<file path="config.mk">
export PLATFORM = asap7
export DESIGN_NAME = sic_exec_imm_q_flat
export DESIGN_NICKNAME = d
export VERILOG_FILES = /design/src/rtl/sic_exec_imm_q_if.sv /design/src/rtl/sic_exec_imm_q.sv /design/src/flat_wrapper.sv
export SDC_FILE = /design/constraint.sdc
export NUM_CORES = 1
export LEC_CHECK = 0
export BUFFER_PORTS_ARGS = -buffer_cell BUFx2_ASAP7_75t_R
export CELL_PAD_IN_SITES_DETAIL_PLACEMENT = 1
export CELL_PAD_IN_SITES_GLOBAL_PLACEMENT = 1
export CORE_ASPECT_RATIO = 1.2
export CORE_MARGIN = 1.2
export CORE_UTILIZATION = 34
export CORNER = BC
export DETAILED_ROUTE_END_ITERATION = 7
export PLACE_DENSITY = 0.7
export SYNTH_ARGS = -nofsm -noshare
export SYNTH_HDL_FRONTEND = slang
export SYNTH_SLANG_ARGS = --single-unit
</file>
<file path="constraint.sdc">
# times in ps, capacitances in fF
create_clock -name clk -period 330 [get_ports clk]
set_clock_uncertainty 15 [all_clocks]
set_input_delay 16.5 -clock clk [delete_from_list [all_inputs] [get_ports clk]]
set_output_delay 16.5 -clock clk [all_outputs]
set_load 10 [all_outputs]
</file>
<file path="src/rtl/sic_exec_imm_q_if.sv">
// Issue/ECR/register-port bundle for the queued Imm/No-RS sub-SIC.
// The master side is the surrounding array (issue, ECR file, register arbiter); the slave side is the queue.
interface sic_exec_imm_q_if #(
    parameter int ECR_ID_W = 4,
    parameter int ID_WIDTH = 6,
    parameter int CNT_W    = 3
);
    logic                pkt_valid;
    logic [31:0]         pkt_pc;
    logic [15:0]         pkt_imm16;
    logic [1:0]          pkt_wb_sel;
    logic                pkt_write_gpr;
    logic                pkt_dep_ecr_valid;
    logic [ECR_ID_W-1:0] pkt_dep_ecr_id;
    logic [ID_WIDTH-1:0] pkt_tag;
    logic                flush;
    logic                req_instr;
    logic                ecr_read_en;
    logic [ECR_ID_W-1:0] ecr_read_addr;
    logic [1:0]          ecr_read_data;
    logic [31:0]         reg_wdata;
    logic [ID_WIDTH-1:0] reg_wtag;
    logic                reg_wcommit;
    logic                reg_wready;
    logic                retire;
    logic [CNT_W-1:0]    occupancy;
    logic                overflow_err;

    // A packet is taken on any edge with pkt_valid=1 and room; req_instr only advertises room for the
    // next cycle. A register write completes on the edge where reg_wcommit=1, which is only raised
    // while reg_wready=1.
    modport master (
        output pkt_valid, pkt_pc, pkt_imm16, pkt_wb_sel, pkt_write_gpr,
               pkt_dep_ecr_valid, pkt_dep_ecr_id, pkt_tag, flush,
               ecr_read_data, reg_wready,
        input  req_instr, ecr_read_en, ecr_read_addr, reg_wdata, reg_wtag,
               reg_wcommit, retire, occupancy, overflow_err
    );

    modport slave (
        input  pkt_valid, pkt_pc, pkt_imm16, pkt_wb_sel, pkt_write_gpr,
               pkt_dep_ecr_valid, pkt_dep_ecr_id, pkt_tag, flush,
               ecr_read_data, reg_wready,
        output req_instr, ecr_read_en, ecr_read_addr, reg_wdata, reg_wtag,
               reg_wcommit, retire, occupancy, overflow_err
    );
endinterface

</file>
<file path="src/rtl/sic_exec_imm_q.sv">
// Queued Imm/No-RS sub-SIC: FIFO of LUI / J / JAL packets whose head waits on its ECR,
// then commits its writeback (respecting register back-pressure) or aborts on mispredict.
module sic_exec_imm_q #(
    parameter int DEPTH    = 4,
    parameter int ECR_ID_W = 4,
    parameter int ID_WIDTH = 6,
    parameter int CNT_W    = $clog2(DEPTH + 1)
) (
    input logic                clk,
    input logic                rst,
    sic_exec_imm_q_if.slave    bus
);
    localparam int               PTR_W    = $clog2(DEPTH);
    localparam logic [CNT_W-1:0] FULL_CNT = CNT_W'(DEPTH);

    typedef struct packed {
        logic [31:0]         pc;
        logic [15:0]         imm16;
        logic [1:0]          wb_sel;
        logic                write_gpr;
        logic                dep_ecr_valid;
        logic [ECR_ID_W-1:0] dep_ecr_id;
        logic [ID_WIDTH-1:0] tag;
    } entry_t;

    entry_t             r_mem [DEPTH];
    logic [PTR_W-1:0]   r_wr_ptr;
    logic [PTR_W-1:0]   r_rd_ptr;
    logic [CNT_W-1:0]   r_count;
    logic               r_overflow;

    entry_t             w_head;
    entry_t             w_pkt;
    logic               w_full;
    logic               w_head_valid;
    logic               w_dep_rd;
    logic               w_ecr_ok;
    logic               w_abort;
    logic               w_commit;
    logic               w_pop;
    logic               w_push;
    logic [CNT_W:0]     w_demand;
    logic [31:0]        w_wdata;

    always_comb begin
        w_pkt.pc            = bus.pkt_pc;
        w_pkt.imm16         = bus.pkt_imm16;
        w_pkt.wb_sel        = bus.pkt_wb_sel;
        w_pkt.write_gpr     = bus.pkt_write_gpr;
        w_pkt.dep_ecr_valid = bus.pkt_dep_ecr_valid;
        w_pkt.dep_ecr_id    = bus.pkt_dep_ecr_id;
        w_pkt.tag           = bus.pkt_tag;
    end

    // Head logic; flush suppresses every side effect of the head in its own cycle.
    always_comb begin
        w_head       = r_mem[r_rd_ptr];
        w_full       = (r_count == FULL_CNT);
        w_head_valid = !rst && (r_count != '0);
        w_dep_rd     = w_head_valid && w_head.dep_ecr_valid;
        w_ecr_ok     = !w_head.dep_ecr_valid || (bus.ecr_read_data == 2'b01);
        w_abort      = w_dep_rd && (bus.ecr_read_data == 2'b10) && !bus.flush;
        w_commit     = w_head_valid && w_ecr_ok && !w_abort && !bus.flush &&
                       (!w_head.write_gpr || bus.reg_wready);
        w_pop        = w_commit || w_abort;
        w_push       = !rst && !bus.flush && bus.pkt_valid && !w_full;
        w_demand     = {1'b0, r_count} + {{CNT_W{1'b0}}, bus.pkt_valid};
        w_wdata      = '0;
        if (w_head_valid) begin
            case (w_head.wb_sel)
                2'd0:    w_wdata = {w_head.imm16, 16'h0000};
                2'd1:    w_wdata = w_head.pc + 32'd4;
                default: w_wdata = '0;
            endcase
        end
    end

    assign bus.req_instr     = !rst && !bus.flush && (w_demand < {1'b0, FULL_CNT});
    assign bus.ecr_read_en   = w_dep_rd && !bus.flush;
    assign bus.ecr_read_addr = w_head_valid ? w_head.dep_ecr_id : '0;
    assign bus.reg_wdata     = w_wdata;
    assign bus.reg_wtag      = w_head_valid ? w_head.tag : '0;
    assign bus.reg_wcommit   = w_commit && w_head.write_gpr;
    assign bus.retire        = w_pop;
    assign bus.occupancy     = rst ? '0 : r_count;
    assign bus.overflow_err  = !rst && r_overflow;

    always_ff @(posedge clk) begin
        if (w_push) begin
            r_mem[r_wr_ptr] <= w_pkt;
        end
    end

    always_ff @(posedge clk) begin
        if (rst) begin
            r_wr_ptr   <= '0;
            r_rd_ptr   <= '0;
            r_count    <= '0;
            r_overflow <= 1'b0;
        end else if (bus.flush) begin
            r_wr_ptr <= '0;
            r_rd_ptr <= '0;
            r_count  <= '0;
        end else begin
            if (w_push) begin
                r_wr_ptr <= r_wr_ptr + PTR_W'(1);
            end
            if (w_pop) begin
                r_rd_ptr <= r_rd_ptr + PTR_W'(1);
            end
            case ({w_push, w_pop})
                2'b10:   r_count <= r_count + CNT_W'(1);
                2'b01:   r_count <= r_count - CNT_W'(1);
                default: r_count <= r_count;
            endcase
            // Fullness is judged before any same-cycle pop, so a push into a full queue is lost.
            if (bus.pkt_valid && w_full) begin
                r_overflow <= 1'b1;
            end
        end
    end
endmodule
</file>
<file path="src/flat_wrapper.sv">
// flat-port wrapper written by rule: the top's interface ports become plain ports
module sic_exec_imm_q_flat 
#(
    parameter int DEPTH    = 4,
    parameter int ECR_ID_W = 4,
    parameter int ID_WIDTH = 6,
    parameter int CNT_W    = $clog2(DEPTH + 1)
)
  (clk, rst, bus_pkt_valid, bus_pkt_pc, bus_pkt_imm16, bus_pkt_wb_sel, bus_pkt_write_gpr, bus_pkt_dep_ecr_valid, bus_pkt_dep_ecr_id, bus_pkt_tag, bus_flush, bus_ecr_read_data, bus_reg_wready, bus_req_instr, bus_ecr_read_en, bus_ecr_read_addr, bus_reg_wdata, bus_reg_wtag, bus_reg_wcommit, bus_retire, bus_occupancy, bus_overflow_err);
  sic_exec_imm_q_if #(.ECR_ID_W(ECR_ID_W), .ID_WIDTH(ID_WIDTH), .CNT_W(CNT_W)) bus_i ();
  input logic clk;
  input logic rst;
  input wire logic [$bits(bus_i.pkt_valid)-1:0] bus_pkt_valid;
  input wire logic [$bits(bus_i.pkt_pc)-1:0] bus_pkt_pc;
  input wire logic [$bits(bus_i.pkt_imm16)-1:0] bus_pkt_imm16;
  input wire logic [$bits(bus_i.pkt_wb_sel)-1:0] bus_pkt_wb_sel;
  input wire logic [$bits(bus_i.pkt_write_gpr)-1:0] bus_pkt_write_gpr;
  input wire logic [$bits(bus_i.pkt_dep_ecr_valid)-1:0] bus_pkt_dep_ecr_valid;
  input wire logic [$bits(bus_i.pkt_dep_ecr_id)-1:0] bus_pkt_dep_ecr_id;
  input wire logic [$bits(bus_i.pkt_tag)-1:0] bus_pkt_tag;
  input wire logic [$bits(bus_i.flush)-1:0] bus_flush;
  input wire logic [$bits(bus_i.ecr_read_data)-1:0] bus_ecr_read_data;
  input wire logic [$bits(bus_i.reg_wready)-1:0] bus_reg_wready;
  output wire logic [$bits(bus_i.req_instr)-1:0] bus_req_instr;
  output wire logic [$bits(bus_i.ecr_read_en)-1:0] bus_ecr_read_en;
  output wire logic [$bits(bus_i.ecr_read_addr)-1:0] bus_ecr_read_addr;
  output wire logic [$bits(bus_i.reg_wdata)-1:0] bus_reg_wdata;
  output wire logic [$bits(bus_i.reg_wtag)-1:0] bus_reg_wtag;
  output wire logic [$bits(bus_i.reg_wcommit)-1:0] bus_reg_wcommit;
  output wire logic [$bits(bus_i.retire)-1:0] bus_retire;
  output wire logic [$bits(bus_i.occupancy)-1:0] bus_occupancy;
  output wire logic [$bits(bus_i.overflow_err)-1:0] bus_overflow_err;
  assign bus_i.pkt_valid = bus_pkt_valid;
  assign bus_i.pkt_pc = bus_pkt_pc;
  assign bus_i.pkt_imm16 = bus_pkt_imm16;
  assign bus_i.pkt_wb_sel = bus_pkt_wb_sel;
  assign bus_i.pkt_write_gpr = bus_pkt_write_gpr;
  assign bus_i.pkt_dep_ecr_valid = bus_pkt_dep_ecr_valid;
  assign bus_i.pkt_dep_ecr_id = bus_pkt_dep_ecr_id;
  assign bus_i.pkt_tag = bus_pkt_tag;
  assign bus_i.flush = bus_flush;
  assign bus_i.ecr_read_data = bus_ecr_read_data;
  assign bus_i.reg_wready = bus_reg_wready;
  assign bus_req_instr = bus_i.req_instr;
  assign bus_ecr_read_en = bus_i.ecr_read_en;
  assign bus_ecr_read_addr = bus_i.ecr_read_addr;
  assign bus_reg_wdata = bus_i.reg_wdata;
  assign bus_reg_wtag = bus_i.reg_wtag;
  assign bus_reg_wcommit = bus_i.reg_wcommit;
  assign bus_retire = bus_i.retire;
  assign bus_occupancy = bus_i.occupancy;
  assign bus_overflow_err = bus_i.overflow_err;
  sic_exec_imm_q #(.DEPTH(DEPTH), .ECR_ID_W(ECR_ID_W), .ID_WIDTH(ID_WIDTH), .CNT_W(CNT_W)) u_core (.clk(clk), .rst(rst), .bus(bus_i));
endmodule
</file>
==> impl_metrics.tcl, run 1 <==
set metrics [dict create \
    grt_pass1_wl_microns 6970 \
    cts_tree "done" \
    dp.cells 1686 \
    cts.sinks 258 \
    min_period_ps 377 \
    start_util_pct 34.4 \
    postRouteAntennaNets 0 \
    ys.flop_type "DFFHQNx1" \
    die_x_microns 23.5 \
    outcome "finished with violations" \
    critPathArrivalTime_ps 345 \
    num_antenna_cells 0 \
    setup_viol 31 \
    netlist_area_sq_um 182 \
    dieArea_sq_um 651 \
    top_layer "M5" \
    hpwlAfterDp_microns 2930 \
    finish.utilization_pct 43.4 \
    synthDistinctLibCells 38 \
    cts-buffers-inserted 15 \
    grt_usage_pct 8.12 \
    fmax_ghz 2.66 \
    yosys_warnings 1 \
    num_rows 93 \
    vdd_drop_max_v 0.00549 \
    powerDensity_mw_per_mm2 13100 \
    ff2ff_path_depth 10 \
    ys_ff_latch 258 \
    slew_headroom_pct 73.4 \
    postSynthAreaPerCell_sq_um 0.127 \
    setup-tns-final_ps -1022 \
    insertion_delay_ps 63 \
    dr.pass1.iters 4 \
    endpoint_kind "output port" \
    path_cells "BUFx6f, BUFx12f, NAND2x1, OA211x2, OA222x2, AND5x2, AND3x1, BUFx6f, AND4x1, AOI211x1, BUFx3" \
    drive_gt1_share_pct 41.4 \
    cts_root_buf "BUFx8" \
    worstHoldStart "bus_ecr_read_data[0]" \
    drt-initial-drc-count 281 \
    cts_max_level 1 \
    final_nets 1954 \
    wl_microns 4470 \
    ff2ff_setup_slack_ps 39 \
    cp_max_fo 8 \
    remaining_drc_errors 0 \
    critPathSlowestCell "DFFHQNx3" \
    clk_transition_reported_paths_ps 14 \
    dr_wl_m4_microns 217 \
    die_h_microns 27.7 \
    synthToLayoutAreaGrowth_pct 26.0 \
    holdPathEnd "u_core.r_rd_ptr[0]" \
    num_io_pins 119 \
    portBuffers 118 \
    r2r_end "u_core.r_count[2]" \
    hp-class "input pin to flip-flop" \
    min_path_cells 6 \
    cap_violations 0 \
    layout.cells.non_filler 2079 \
    start_kind "flip-flop" \
    grt_pass1_vias 13900 \
    crit_type "flip-flop to output port" \
    synth_nets 1503 \
    p_total_uw 3000 \
    grt_max_degree 51 \
    rsz0062_at_grt "yes" \
    routed_via_density 6.65 \
    wl_m3_microns 2290 \
    slowest_delay_ps 53 \
    num_vias 13800 \
    gp_congestion 0.543 \
    cp_common_cell "BUFx6f" \
    p_leak_uw 0.154 \
    violations "negative setup slack" \
    crit_required_ps 299 \
    placeableCoreArea_sq_um 527 \
    ctsLongestPathBuffers 3 \
    maxSlewViolCount 0 \
    synth_cells 1434 \
    grt_overflow 0 \
    worst_slew_pin_slew_ps 85.3 \
    wl_m2_microns 1820 \
    hold_viol_final 0 \
    ys_seq_area_share_pct 41.4 \
    async_reset_ff_share_pct 0 \
    layout_setup_ws_ps -46.6 \
    fin_crit_sh_pct 114 \
    post_drt_wl_per_cell_microns 2.15 \
]
[flip-flops by register name, indices dropped and copies added (netlist names), named ones only]
signal / cells
u_core.r_mem: 248
u_core.r_wr_ptr: 2
u_core.r_overflow: 1
u_core.r_count: 3
u_core.r_rd_ptr: 2
[worst max path at each step]
stage              start           endpoint  slack (ps)
3_5_place_dp   flip-flop  bus_reg_wdata[22]           8
3_3_place_gp   flip-flop  bus_reg_wdata[22]          11
2_1_floorplan  flip-flop  bus_reg_wdata[21]          41
5_1_grt        flip-flop  bus_reg_wdata[27]         -55
4_1_cts        flip-flop  bus_reg_wdata[31]         -48
6_report       flip-flop  bus_reg_wdata[31]         -47
[synthesized netlist by cell type, types with 3 or more instances]
| library cell | count | area (sq um) |
|---|---|---|
| AO21x1 | 286 | 25.0 |
| NOR2x1 | 263 | 23.0 |
| DFFHQNx1 | 258 | 75.2 |
| NAND2x1 | 114 | 9.97 |
| INVx1 | 108 | 4.72 |
| OA211x2 | 99 | 11.5 |
| BUFx2 | 55 | 4.01 |
| BUFx3 | 41 | 3.59 |
| OR2x2 | 36 | 3.15 |
| OAI21x1 | 27 | 3.15 |
| AND3x1 | 22 | 1.92 |
| OA21x2 | 22 | 2.25 |
| AND2x2 | 21 | 1.84 |
| AO32x1 | 10 | 1.17 |
| OA222x2 | 6 | 1.05 |
| OR3x1 | 6 | 0.525 |
| AND4x1 | 5 | 0.510 |
| AO211x2 | 5 | 1.17 |
| NOR3x1 | 5 | 0.802 |
| XOR2x1 | 5 | 0.875 |
| AOI211x1 | 4 | 0.700 |
| AOI21x1 | 4 | 0.467 |
| BUFx12f | 4 | 1.05 |
| XNOR2x2 | 4 | 0.642 |
| BUFx4f | 3 | 0.350 |
| BUFx6f | 3 | 0.437 |
| INVx2 | 3 | 0.175 |
| OR4x1 | 3 | 0.306 |
[cells in the final DEF, fill, tap and decap left out, types with 3 or more instances in the layout]
cell type,netlist,final
AND2x2,21,19
AND3x1,22,16
AND3x4,1,6
AND4x1,5,4
AO211x2,5,5
AO21x1,286,284
AO21x2,1,3
AO32x1,10,10
AOI211x1,4,4
AOI21x1,4,4
BUFx12,0,5
BUFx12f,4,3
BUFx16f,0,12
BUFx2,55,448
BUFx3,41,45
BUFx4f,3,11
BUFx6f,3,32
BUFx8,0,3
DFFHQNx1,258,257
INVx1,108,108
NAND2x1,114,111
NAND2x2,0,3
NOR2x1,263,263
NOR3x1,5,5
OA211x2,99,99
OA21x2,22,22
OA222x2,6,6
OAI21x1,27,27
OR2x2,36,36
OR3x1,6,6
OR4x1,3,3
XNOR2x2,4,4
XOR2x1,5,5
[metal layers]
| metal | vias to the layer above | global-route usage, % |
|---|---|---|
| M3 | 453 | 18.0 |
| M6 | 0 | 0 |
| M2 | 7594 | 18.1 |
| M7 | - | 0 |
| M5 | 0 | 1.69 |
| M1 | 5662 | - |
| M4 | 110 | 1.21 |
[final cells by class]
cell class	instances	area [sq um]
timing repair buffer	540	43.7
sequential	258	75.3
clock inverter	2	0.423
clock buffer	23	6.17
multi-input combinational	959	92.9
fill	3378	299
inverter	111	4.91
tap	186	5.42
[what timing repair did]
action,4_1_cts,5_1_grt
resized for setup,78,12
hold buffers,345,16
endpoints found under the setup margin,39,39
gates cloned,3,1
setup buffers,3,0
endpoints found under the hold margin,258,22
pin swaps,7,1
[worst max-delay path, delay by kind of cell, from the launching register on]
kind            cells  cell delay, ps
flops               1              53
buf+inv             4              78
simple gates        4              85
compound gates      3              57
[metrics by stage]
| step | worst slack, ps | hold slack (ps) | cell area [sq um] |
|---|---|---|---|
| floorplan | 40.8 | -3.24 | 182 |
| global placement | 10.7 | 15.1 | 193 |
| global route | -54.8 | 1.29 | 229 |
| detailed placement | 8.42 | 15.3 | 193 |
| CTS | -47.8 | -34.9 | 227 |
| finish | -46.6 | 1.56 | 229 |
[power by group]
part,switching [uW],internal (uW)
Sequential,99.7,1360
Clock,424,531
Combinational,232,361
[cells by family (layout without fill, tap and decap cells)]
logic type / after synthesis / count (layout) / share of synthesized area [%]
and+or+nand+nor: 480 / 480 / 23.7
DFF: 258 / 258 / 41.4
AOI/OAI and AO/OA: 468 / 468 / 26.0
xor gates and xnor gates: 11 / 11 / 1.01
buffers and inverters: 217 / 676 / 7.89
(Power assumes the default switching activity.)
==> run 2, diff against run 1 <==
--- a/config.mk
+++ b/config.mk
@@ -5,7 +5,7 @@
 export SDC_FILE = /design/constraint.sdc
 export NUM_CORES = 1
 export LEC_CHECK = 0
-export BUFFER_PORTS_ARGS = -buffer_cell BUFx2_ASAP7_75t_R
+export BUFFER_PORTS_ARGS = -buffer_cell BUFx4_ASAP7_75t_R
 export CELL_PAD_IN_SITES_DETAIL_PLACEMENT = 1
 export CELL_PAD_IN_SITES_GLOBAL_PLACEMENT = 1
 export CORE_ASPECT_RATIO = 1.2
==> run 2 against run 1 <==
- the flow still finishes with violations (negative setup slack)
- hold slack gained 1.8 ps
- critical endpoint unchanged
- combinational power rose by 4.9%
- fmax down 1.4%
- critical path type unchanged
- design area grew 2.8%
- power shrank 1.5%
- via count increased by 1.0%
- register-to-register slack lost 31 ps
- first-iteration DRC count is 30% lower
- wire length up 2.6%
- sequential power is essentially flat
- largest cell class unchanged
==> impl_metrics.tcl, run 2 (synthesized netlist as in run 1, its figures left out) <==
set metrics [dict create \
    cts-buffers-inserted 15 \
    portBuffers 118 \
    path_cells "BUFx12f, BUFx12f, NAND2x2, OA211x2, OA222x2, AND2x2, AND3x1, AND4x1, AOI211x1, BUFx5" \
    setup-tns-final_ps -1112 \
    p_comb_share_pct 21.0 \
    wl_microns 4580 \
    layout_common_cells "327 x BUFx2, 281 x AO21x1, 261 x NOR2x1, 257 x DFFHQNx1, 110 x NAND2x1" \
    maxSlewViolCount 0 \
    ff2ff_path_depth 9 \
    critPathArrivalTime_ps 351 \
    vdd_drop_max_v 0.00421 \
    dr.pass1.iters 4 \
    pre_cts_slack_ps 6.55 \
    worst_slew_pin_slew_ps 113 \
    final_nets 1954 \
    remaining_drc_errors 0 \
    num_vias 14000 \
    slew_headroom_pct 64.7 \
    p_seq_share_pct 49.2 \
    dieArea_sq_um 651 \
    min_period_ps 382 \
    p_int_uw 2200 \
    endpoint_kind "output port" \
    dr_wl_m4_microns 240 \
    fmax_ghz 2.62 \
    wl_m3_microns 2400 \
    die_x_microns 23.5 \
    ff2ff_setup_slack_ps 8 \
    grt_usage_pct 8.36 \
    synthToLayoutAreaGrowth_pct 29.6 \
    ctsLongestPathBuffers 3 \
    grt_max_degree 49 \
    whs_ps 3.32 \
    clk_transition_reported_paths_ps 15 \
    holdPathEnd "u_core.r_rd_ptr[0]" \
    rsz0062_at_grt "yes" \
    grt_pass1_wl_microns 7160 \
    drt-initial-drc-count 197 \
    crit_type "flip-flop to output port" \
    wl_m2_microns 1820 \
    routed_via_density 6.72 \
    hpwlAfterDp_microns 2980 \
    drive_gt1_share_pct 41.8 \
    final_common_cell "BUFx2" \
    fin_crit_sh_pct 116 \
    gp_congestion 0.534 \
    cts.sinks 258 \
    grt_pass1_vias 14000 \
    crit_required_ps 299 \
    hp-class "input pin to flip-flop" \
    largest_reg_flops 248 \
    hold_viol_final 0 \
    cp_max_fo 47 \
    dp.cells 1687 \
    post_drt_wl_per_cell_microns 2.21 \
    r2r_end "u_core.r_rd_ptr[1]" \
    num_io_pins 119 \
    powerDensity_mw_per_mm2 12600 \
    swShare_pct 25.6 \
    reg.largest.list "u_core.r_mem: 248 flops, u_core.r_count: 3 flops" \
    cap_violations 0 \
    cts_max_level 1 \
    die_h_microns 27.7 \
    min_path_cells 6 \
    cp_common_cell "BUFx12f" \
    start_kind "flip-flop" \
    largest_register "u_core.r_mem" \
    layout_setup_ws_ps -52.2 \
    path_delay_family "simple AND/OR/NAND/NOR gates" \
    postRouteAntennaNets 0 \
    p_sw_uw 757 \
    setup_viol 32 \
    p_leak_uw 0.167 \
    path_buf_inv 3 \
    num_antenna_cells 0 \
    layout.cells.non_filler 2078 \
    placeableCoreArea_sq_um 527 \
    insertion_delay_ps 65 \
    outcome "finished with violations" \
    worstHoldStart "bus_ecr_read_data[1]" \
    grt_overflow 0 \
    pwr-share-clk_pct 29.8 \
    slowest_delay_ps 59 \
    violations "negative setup slack" \
    critPathSlowestCell "DFFHQNx3" \
    num_rows 93 \
    cts_root_buf "BUFx8" \
    p_total_uw 2960 \
    start_util_pct 34.4 \
    cts_tree "done" \
]
[run 2: layout make-up]
cell class | count | area (sq um)
clock inverter | 2 | 0.146
clock buffer | 22 | 5.50
tap | 186 | 5.42
inverter | 111 | 5.04
timing repair buffer | 540 | 50.2
fill | 3447 | 292
sequential | 258 | 75.3
multi-input combinational | 959 | 93.7
[run 2: worst max path at each step]
stage                         start                end  slack (ps)  cells past startpoint
after detailed placement  flip-flop  bus_reg_wdata[22]           7                      9
after CTS                 flip-flop  bus_reg_wdata[31]         -52                     11
after global routing      flip-flop  bus_reg_wdata[31]         -59                     11
after floorplan           flip-flop  bus_reg_wdata[21]          41                     10
after global placement    flip-flop  bus_reg_wdata[23]           8                      9
final                     flip-flop  bus_reg_wdata[31]         -52                     10
[run 2: worst reg2reg max path, stage by stage, from the launching register on]
cell and delay (ps):
DFFHQNx3 59, BUFx12f 22, BUFx12f 18, OA211x2 64, OA22x2 21, OA22x2 23, BUFx3 20, OR3x1 28
XOR2x2 27, AND2x2 17
[run 2: metal layers]
layer / GRT usage (%) / vias to the layer above / part of all wire [%]
M6: 0 / 0 / 0
M4: 1.37 / 102 / 5.2
M5: 1.56 / 0 / 2.6
M3: 19.0 / 422 / 52
M2: 18.2 / 7775 / 40
M7: 0 / - / 0
M1: - / 5660 / -
[run 2: power by group through the flow]
stage,registers (uW),logic [uW],clock network (uW)
3_5_place_dp,1500,499,0
6_report,1460,622,881
2_1_floorplan,1490,410,0
4_1_cts,1460,614,893
5_1_grt,1460,651,923
3_3_place_gp,1500,493,0
[run 2: timing repair]
action                     in CTS  in global routing
gates resized for setup       125                 23
hold endpoints to repair      258                  0
setup buffers                  20                 14
setup endpoints to repair      34                 35
pin swaps                      28                  7
hold buffers                  326                  0
gates cloned                   10                  1
[run 2: through the flow]
| step | util [%] | cell area [sq um] |
|---|---|---|
| 6_report | 44.6 | 235 |
| 3_3_place_gp | 37.2 | 196 |
| 2_1_floorplan | - | 182 |
| 3_5_place_dp | 37.2 | 196 |
| 5_1_grt | 44.6 | 235 |
| 4_1_cts | 44.3 | 233 |
